[src/rtl/mem_pkg.sv]
// Shared widths and timing constants for the memory responder and its storage.
package mem_pkg;

    localparam int unsigned ADDR_W_DEF = 8;
    localparam int unsigned DATA_W_DEF = 8;

    // Cycles from the dm_rd strobe cycle to the dm_rvalid cycle.
    localparam int unsigned RD_LATENCY = 2;

endpackage : mem_pkg

[src/rtl/sp_ram.sv]
// Storage array with synchronous write and a registered, write-first read port.
// The read register holds when no read is requested and resets to zero; the array itself is never reset.
module sp_ram #(
    parameter int unsigned ADDR_W = mem_pkg::ADDR_W_DEF,
    parameter int unsigned DATA_W = mem_pkg::DATA_W_DEF
) (
    input  logic              clk,
    input  logic              rst_n,
    input  logic              we_i,
    input  logic [ADDR_W-1:0] waddr_i,
    input  logic [DATA_W-1:0] wdata_i,
    input  logic              re_i,
    input  logic [ADDR_W-1:0] raddr_i,
    output logic [DATA_W-1:0] rdata_o
);

    localparam int unsigned DEPTH = 2 ** ADDR_W;

    logic [DATA_W-1:0] mem_q [DEPTH];
    logic [DATA_W-1:0] rdata_q;
    logic [DATA_W-1:0] rdata_d;

    // Array write; contents survive reset.
    always_ff @(posedge clk) begin
        if (we_i) begin
            mem_q[waddr_i] <= wdata_i;
        end
    end

    // Same-cycle write to the read address forwards the new data.
    always_comb begin
        rdata_d = rdata_q;
        if (re_i) begin
            if (we_i && (waddr_i == raddr_i)) begin
                rdata_d = wdata_i;
            end else begin
                rdata_d = mem_q[raddr_i];
            end
        end
    end

    always_ff @(posedge clk or negedge rst_n) begin
        if (!rst_n) begin
            rdata_q <= '0;
        end else begin
            rdata_q <= rdata_d;
        end
    end

    assign rdata_o = rdata_q;

endmodule : sp_ram

[src/rtl/memory_responder.sv]
// Instruction and data memory responder: 1-cycle fetch, 2-cycle pipelined data reads,
// and a sticky flag for read/write strobe collisions.
module memory_responder
    import mem_pkg::*;
#(
    parameter int unsigned ADDR_W = ADDR_W_DEF,
    parameter int unsigned DATA_W = DATA_W_DEF
) (
    input  logic              clk,
    input  logic              reset,
    input  logic              im_abus_valid,
    input  logic [ADDR_W-1:0] im_abus_data,
    output logic [DATA_W-1:0] im_data,
    input  logic              prog_we,
    input  logic [ADDR_W-1:0] prog_addr,
    input  logic [DATA_W-1:0] prog_data,
    input  logic              dm_rd,
    input  logic              dm_wr,
    input  logic [ADDR_W-1:0] dm_abus,
    input  logic [DATA_W-1:0] dm_wdata,
    output logic [DATA_W-1:0] dm_rdata,
    output logic              dm_rvalid,
    output logic              err_collision
);

    logic                  imem_we_c;
    logic                  dmem_we_c;
    logic                  rd_issue_c;
    logic                  collision_c;
    logic [DATA_W-1:0]     s1_data;

    logic [RD_LATENCY-1:0] rd_vld_q;
    logic [RD_LATENCY-1:0] rd_vld_d;
    logic [DATA_W-1:0]     dm_rdata_q;
    logic [DATA_W-1:0]     dm_rdata_d;
    logic                  err_q;
    logic                  err_d;

    // Array writes are gated by reset so strobes seen during reset have no effect.
    assign imem_we_c   = prog_we & reset;
    assign dmem_we_c   = dm_wr & reset;
    assign rd_issue_c  = dm_rd & ~dm_wr;
    assign collision_c = dm_rd & dm_wr;

    sp_ram #(
        .ADDR_W (ADDR_W),
        .DATA_W (DATA_W)
    ) u_imem (
        .clk     (clk),
        .rst_n   (reset),
        .we_i    (imem_we_c),
        .waddr_i (prog_addr),
        .wdata_i (prog_data),
        .re_i    (im_abus_valid),
        .raddr_i (im_abus_data),
        .rdata_o (im_data)
    );

    // The dmem read register acts as read stage 1.
    sp_ram #(
        .ADDR_W (ADDR_W),
        .DATA_W (DATA_W)
    ) u_dmem (
        .clk     (clk),
        .rst_n   (reset),
        .we_i    (dmem_we_c),
        .waddr_i (dm_abus),
        .wdata_i (dm_wdata),
        .re_i    (rd_issue_c),
        .raddr_i (dm_abus),
        .rdata_o (s1_data)
    );

    // Valid shift: bit 0 tracks stage 1, the top bit is the output strobe.
    always_comb begin
        rd_vld_d   = {rd_vld_q[RD_LATENCY-2:0], rd_issue_c};
        dm_rdata_d = dm_rdata_q;
        err_d      = err_q | collision_c;
        if (rd_vld_q[0]) begin
            dm_rdata_d = s1_data;
        end
    end

    always_ff @(posedge clk or negedge reset) begin
        if (!reset) begin
            rd_vld_q   <= '0;
            dm_rdata_q <= '0;
            err_q      <= 1'b0;
        end else begin
            rd_vld_q   <= rd_vld_d;
            dm_rdata_q <= dm_rdata_d;
            err_q      <= err_d;
        end
    end

    assign dm_rdata      = dm_rdata_q;
    assign dm_rvalid     = rd_vld_q[RD_LATENCY-1];
    assign err_collision = err_q;

endmodule : memory_responder

[config.mk]
export PLATFORM = asap7
export DESIGN_NAME = memory_responder
export DESIGN_NICKNAME = d
export VERILOG_FILES = /design/src/rtl/mem_pkg.sv /design/src/rtl/sp_ram.sv /design/src/rtl/memory_responder.sv
export SDC_FILE = /design/constraint.sdc
export NUM_CORES = 2
export LEC_CHECK = 0
export ABC_AREA = 1
export BUFFER_PORTS_ARGS = -buffer_cell BUFx2_ASAP7_75t_R
export CORE_MARGIN = 2.5
export CORE_UTILIZATION = 40
export CORNER = BC
export DETAILED_ROUTE_END_ITERATION = 6
export MAX_ROUTING_LAYER = M5
export PLACE_DENSITY = 0.57
export SLEW_MARGIN = 20
export SYNTH_ARGS = -nofsm -noshare
export SYNTH_HDL_FRONTEND = slang
export SYNTH_SLANG_ARGS = --single-unit
[constraint.sdc]
# times in ps, capacitances in fF
create_clock -name clk -period 220 [get_ports clk]
set_input_delay 0 -clock clk [delete_from_list [all_inputs] [get_ports clk]]
set_output_delay 0 -clock clk [all_outputs]
set_load 5 [all_outputs]
==> Word-level counts from Yosys, hierarchy flattened <==
Memories as Yosys holds them, arrays and structs flattened. A register that Yosys moved wholly into a read port is not among the register bits.
Index checks and enable logic that the tools add are counted.
W data, S select, Z words.
{ "word_totals": {"ff_bits": 11, "mem_bits_rw": 4096, "in_bits": 46, "output_inout_bits": 18, "word_cells": 17, "mem_count": 2} }
{ "memory_table": {"columns": ["name", "depth", "word_bits", "read_ports", "rd_ports_with_merged_regs", "wr", "line", "source"], "rows": [
  ["u_dmem.mem_q", 256, 8, 1, 1, 1, "sp_ram.sv:19", "logic [DATA_W-1:0] mem_q [DEPTH];"],
  ["u_imem.mem_q", 256, 8, 1, 1, 1, "sp_ram.sv:19", null]
]} }
{ "op_classes": {"muxes": 4, "n_bitwise": 6, "n_reduce_logical": 2} }
{ "op_table": {"columns": ["operator", "n"], "rows": [
  ["$and A1 B1 Y1", 4],
  ["$mux W1", 4],
  ["$logic_not A1 Y1", 2],
  ["$not A1 Y1", 1],
  ["$or A1 B1 Y1", 1]
]} }

==> Depth between registers and ports, before layout <==
{ "logic_depth": {"ltp_word": 3, "depth_mapped": 15, "ltp_nobuf": 12} }

==> Modules after synthesis <==
From an unflattened synthesis, not the netlist that was laid out.
{ "hier_totals": {"cells_unflattened": 23596, "hier_area_um2": 2955.585} }
{ "by_module_without_submodules": {"columns": ["mod", "instances", "cells_per_inst", "area_each_um2", "seq_area_each_um2"], "rows": [
  ["sp_ram", 2, 11771, 1473.936, 600.229],
  ["memory_responder", 1, 54, 7.713, 4.170]
]} }

==> Least setup slack after synthesis <==
OpenSTA, ideal clock, no wires.
{ "synth_path": {"path_type": "input port to flip-flop", "startpoint": "input port im_abus_data[0]", "endpoint": "register u_imem.rdata_q[3] (netlist: u_imem.rdata_o[3]), read port of u_imem.mem_q", "setup_time_ps": 15.0, "arrival_time_ps": 174.1, "t_required_ps": 205.0, "setup_slack_ps": 30.9, "path_stages": 15, "path_buffers": 4, "cell_sequence": "BUFx6f -> INVx4 -> BUFx12f -> BUFx12f -> BUFx3 -> OAI21x1 -> OA21x2 -> AOI21x1 -> AOI21x1 -> AOI21x1 -> NAND2x1 -> AOI21x1 -> NAND2x1 -> AOI21x1 -> OAI21x1"} }
{ "synth_lines": {"columns": ["element", "line", "source"], "rows": [
  ["from (decl)", "memory_responder.sv:12", "input logic [ADDR_W-1:0] im_abus_data,"],
  ["to (decl)", "sp_ram.sv:20", "logic [DATA_W-1:0] rdata_q;"]
]} }

==> summary.md <==
| Metric | Value |
|---|---|
| Power Density | 20700 nW/um^2 |
| Max Fclk | 4.30 GHz |
| Worst hold slack | about 21 ps |
| Number of global-route vias before repair | about 160k |
| Post-route clock period utilization | 106% |
| Area grow syn2layout | 10.2% |
| Total GRT Usage | between 10% and 20% |
| Post-route DRC | 0 |
| Ant diodes | 0 |
| CTS tree | built |
| I/O Pins | 64 |
| R2r setup slk | about 7.3 ps |
| Root buffer selected by CTS | BUFx16f |
| CP Data Required Time | about 320 ps |
| Worst Path Arrival | roughly 330 ps |
| Final Slew Violations | 0 |
| Setup CP Type | input pin to flop |
| Clock insertion delay at the later pin of the skew report | roughly 120 ps |
| R2R Path End | u_imem.rdata_o[6] |
| Hold crit path type | input pin to flop |
| Maximum vdd drop | 0.0105 V |
| GRT busiest layer | M2 |
| FFs w/ async S/R, synth | less than 1% |
| Period minus WS final | 232 ps |
| Hpwl dp | ~50000 um |
| Post-synthesis area per instance | 0.127 sq um |
| Worst-margin pin slew | 174 ps |
| Iter 0 DRT Violations | 3827 |
| YS warnings | 1 |
| Reg clk slew, reported paths | ~16 ps |
| H-tree Lvls | 4 |
| Max transition margin | between 40% and 50% |
| Global routing usage on M4 | 1.69% |
| Worst Skew | roughly 14 ps |
| Drt pass-1 iters | 5 |
| Critical path peak fanout | 5 |
| Seq cells post-synth | approximately 4000 |
| Remaining global-route overflow | 0 |
| Commonest non-fill, non-tap cells in the layout | AO21x1, NOR2x1, DFFHQNx1, INVx1, BUFx6f |
| Site Rows | between 300 and 400 |
| Fin worst setup slack | -12.4 ps |
| Reg2reg path depth | 10 |
| Pin count of the biggest net entering global routing | 57 |
| Hold Vio Cnt, Final | 0 |
| Final net count | between 20000 and 25000 |
| First-pass GRT wire length | 105000 um |
| Wire per inst | just under 3 um |
| Initial Utilization | between 40% and 50% |
| DP Cell Count | between 20000 and 25000 |
| Worst setup SP type | input pin |
| Final setup viols | 27 |
| Hold Crit Depth | 13 |
| HP Start | im_abus_data[0] |
| Vias per std cell | 7.85 |
| Multi-input logic area | 1370 sq um |
| Failing checks | negative setup slack |
| GR Layer Usage M2 | roughly a quarter |
| Setup slack at placement | -72.5 ps |
| CP endpoint kind | flop |
| Port Buffer Count | between 60 and 70 |
| Most common cell after layout, fill and taps aside | AO21x1 |
| Full die area | a little under 8000 sq um |
| Synth Cell Area | roughly 2800 sq um |
| Hold Path Sink | u_imem.rdata_o[2] |
| Reg2Reg Launch Point | u_imem.mem_q[65][6] |
| Max_cap viols | 0 |
| Core area | around 7000 sq um |
| Final WL | 73100 um |
| Register Area | 1200 sq um |
| Post-synth top flop | DFFHQNx1 |
| Gpl congestion | ~0.65 |
| Register area share after synthesis | a little over two fifths |
| Fraction of final layout cells sized beyond drive strength 1 | between 10% and 20% |
| Unrepaired setup endpoints after global routing | yes |
| Fillers | roughly 34000 |
| M3 Resource Use GR | about 22% |
| Via count | 192385 |
| Cell count after synthesis | 22242 |
| Die X | approximately 90 um |
| Non-filler instance count after layout | 24516 |
| Final ANT Viol Nets | 0 |
| CTS Buf Count | around 220 |
| Status | finished with violations |
| Clk buf depth | 4 |
| Netlist cell types | 41 |
| Leak | between 2000 and 2500 nW |
| CTS sink count | about 4100 |
| Die Span Y | ~89 um |
==> cells in the mapped netlist, drive strengths merged, types with 16 or more instances <==
| cell | number | share of area, % |
|---|---|---|
| AOI211 | 28 | 0.17 |
| AO22 | 724 | 3.4 |
| OA21 | 671 | 2.4 |
| OR2 | 54 | 0.17 |
| NAND2 | 490 | 1.6 |
| AOI21 | 933 | 3.9 |
| DFFHQN | 4096 | 42 |
| OAI22 | 78 | 0.40 |
| OR5 | 16 | 0.066 |
| AND3 | 20 | 0.062 |
| OAI21 | 720 | 3.0 |
| INV | 2158 | 3.3 |
| OR4 | 57 | 0.21 |
| DFFASRHQN | 27 | 0.36 |
| BUF | 1833 | 5.5 |
| NOR2 | 4719 | 15 |
| OA22 | 22 | 0.11 |
| AOI22 | 305 | 1.6 |
| AO21 | 4954 | 15 |
| AND2 | 294 | 0.92 |
==> timing repair <==
action                                 4_1_cts  5_1_grt
pin swaps                                    0       17
endpoints found under the hold margin     4141        0
resized for setup                           43        6
setup endpoints to repair                   19       69
setup buffers                                8        8
hold buffers                               429        0
==> power by group <==
group	switching, W	internal (W)	total [W]
clock	0.0108	0.0160	0.0268
combinational	0.00388	0.00299	0.00687
sequential	0.000688	0.0300	0.0307
==> stage by stage <==
step	power, W	util, %	TNS [ps]	instance area [sq um]
2_1_floorplan	0.0369	-	0	2830
3_3_place_gp	0.0383	42.1	-41228	2960
6_report	0.0644	44.3	-64.1	3110
4_1_cts	0.0646	44.3	-87.7	3110
5_1_grt	0.0656	44.3	-0.0350	3110
3_5_place_dp	0.0383	42.1	-41764	2960
==> how the worst max path moves through the flow <==
| stage | from | endpoint | slack, ps |
|---|---|---|---|
| floorplan | im_abus_data[0] | u_imem.rdata_o[3] | 31 |
| global placement | dm_abus[1] | u_dmem.rdata_o[5] | -74 |
| detailed placement | dm_abus[1] | u_dmem.rdata_o[5] | -73 |
| CTS | u_imem.rdata_o[0] | im_data[0] | -9 |
| global route | dm_abus[1] | u_dmem.rdata_o[7] | -0.03 |
| finish | dm_abus[6] | u_dmem.rdata_o[7] | -12 |
==> registers in the layout, indices dropped and copies added (netlist names) <==
register	count
rd_vld_q	2
dm_rdata	8
u_dmem.rdata_o	8
u_imem.rdata_o	8
u_imem.mem_q	2048
u_dmem.mem_q	2048
err_collision	1
==> critical path, cell delays in order <==
cell	delay (ps)
BUFx2	11
BUFx2	12
BUFx2	12
BUFx2	13
BUFx2	13
BUFx2	16
BUFx2	15
BUFx2	15
BUFx2	15
NOR2x1	21
BUFx2	21
BUFx2	21
AND2x2	30
BUFx3	24
OAI21x1	13
NAND2x1	9
BUFx2	16
NOR3x1	17
AOI21x1	10
BUFx2	14
==> layout make-up <==
class                           instances  share of cell area [%]
Multi-Input combinational cell      14127                    44.1
Sequential cell                      4123                    38.7
Timing Repair Buffer                 2583                    9.12
Clock buffer                          350                    3.77
Inverter                             2158                    3.07
Tap cell                             1088                    1.02
Clock inverter                         60                   0.251
Tie cell                               27                  0.0379
==> kinds of logic after synthesis <==
| logic type | synth area share, % |
|---|---|
| AO/OA/AOI/OAI | 30.2 |
| AND/OR/NAND/NOR | 18.2 |
| flip-flops | 42.6 |
| buffers and inverters | 8.83 |
| XOR/XNOR | 0.0454 |
| other | 0.00155 |
==> metal layers <==
layer / vias to the layer above / wire length (um)
M5: 0 / 1150
M3: 7848 / 35700
M7: - / 0
M1: 74728 / -
M6: 0 / 0
M4: 593 / 5300
M2: 109216 / 31000
Power figures use the tool's default switching activity.
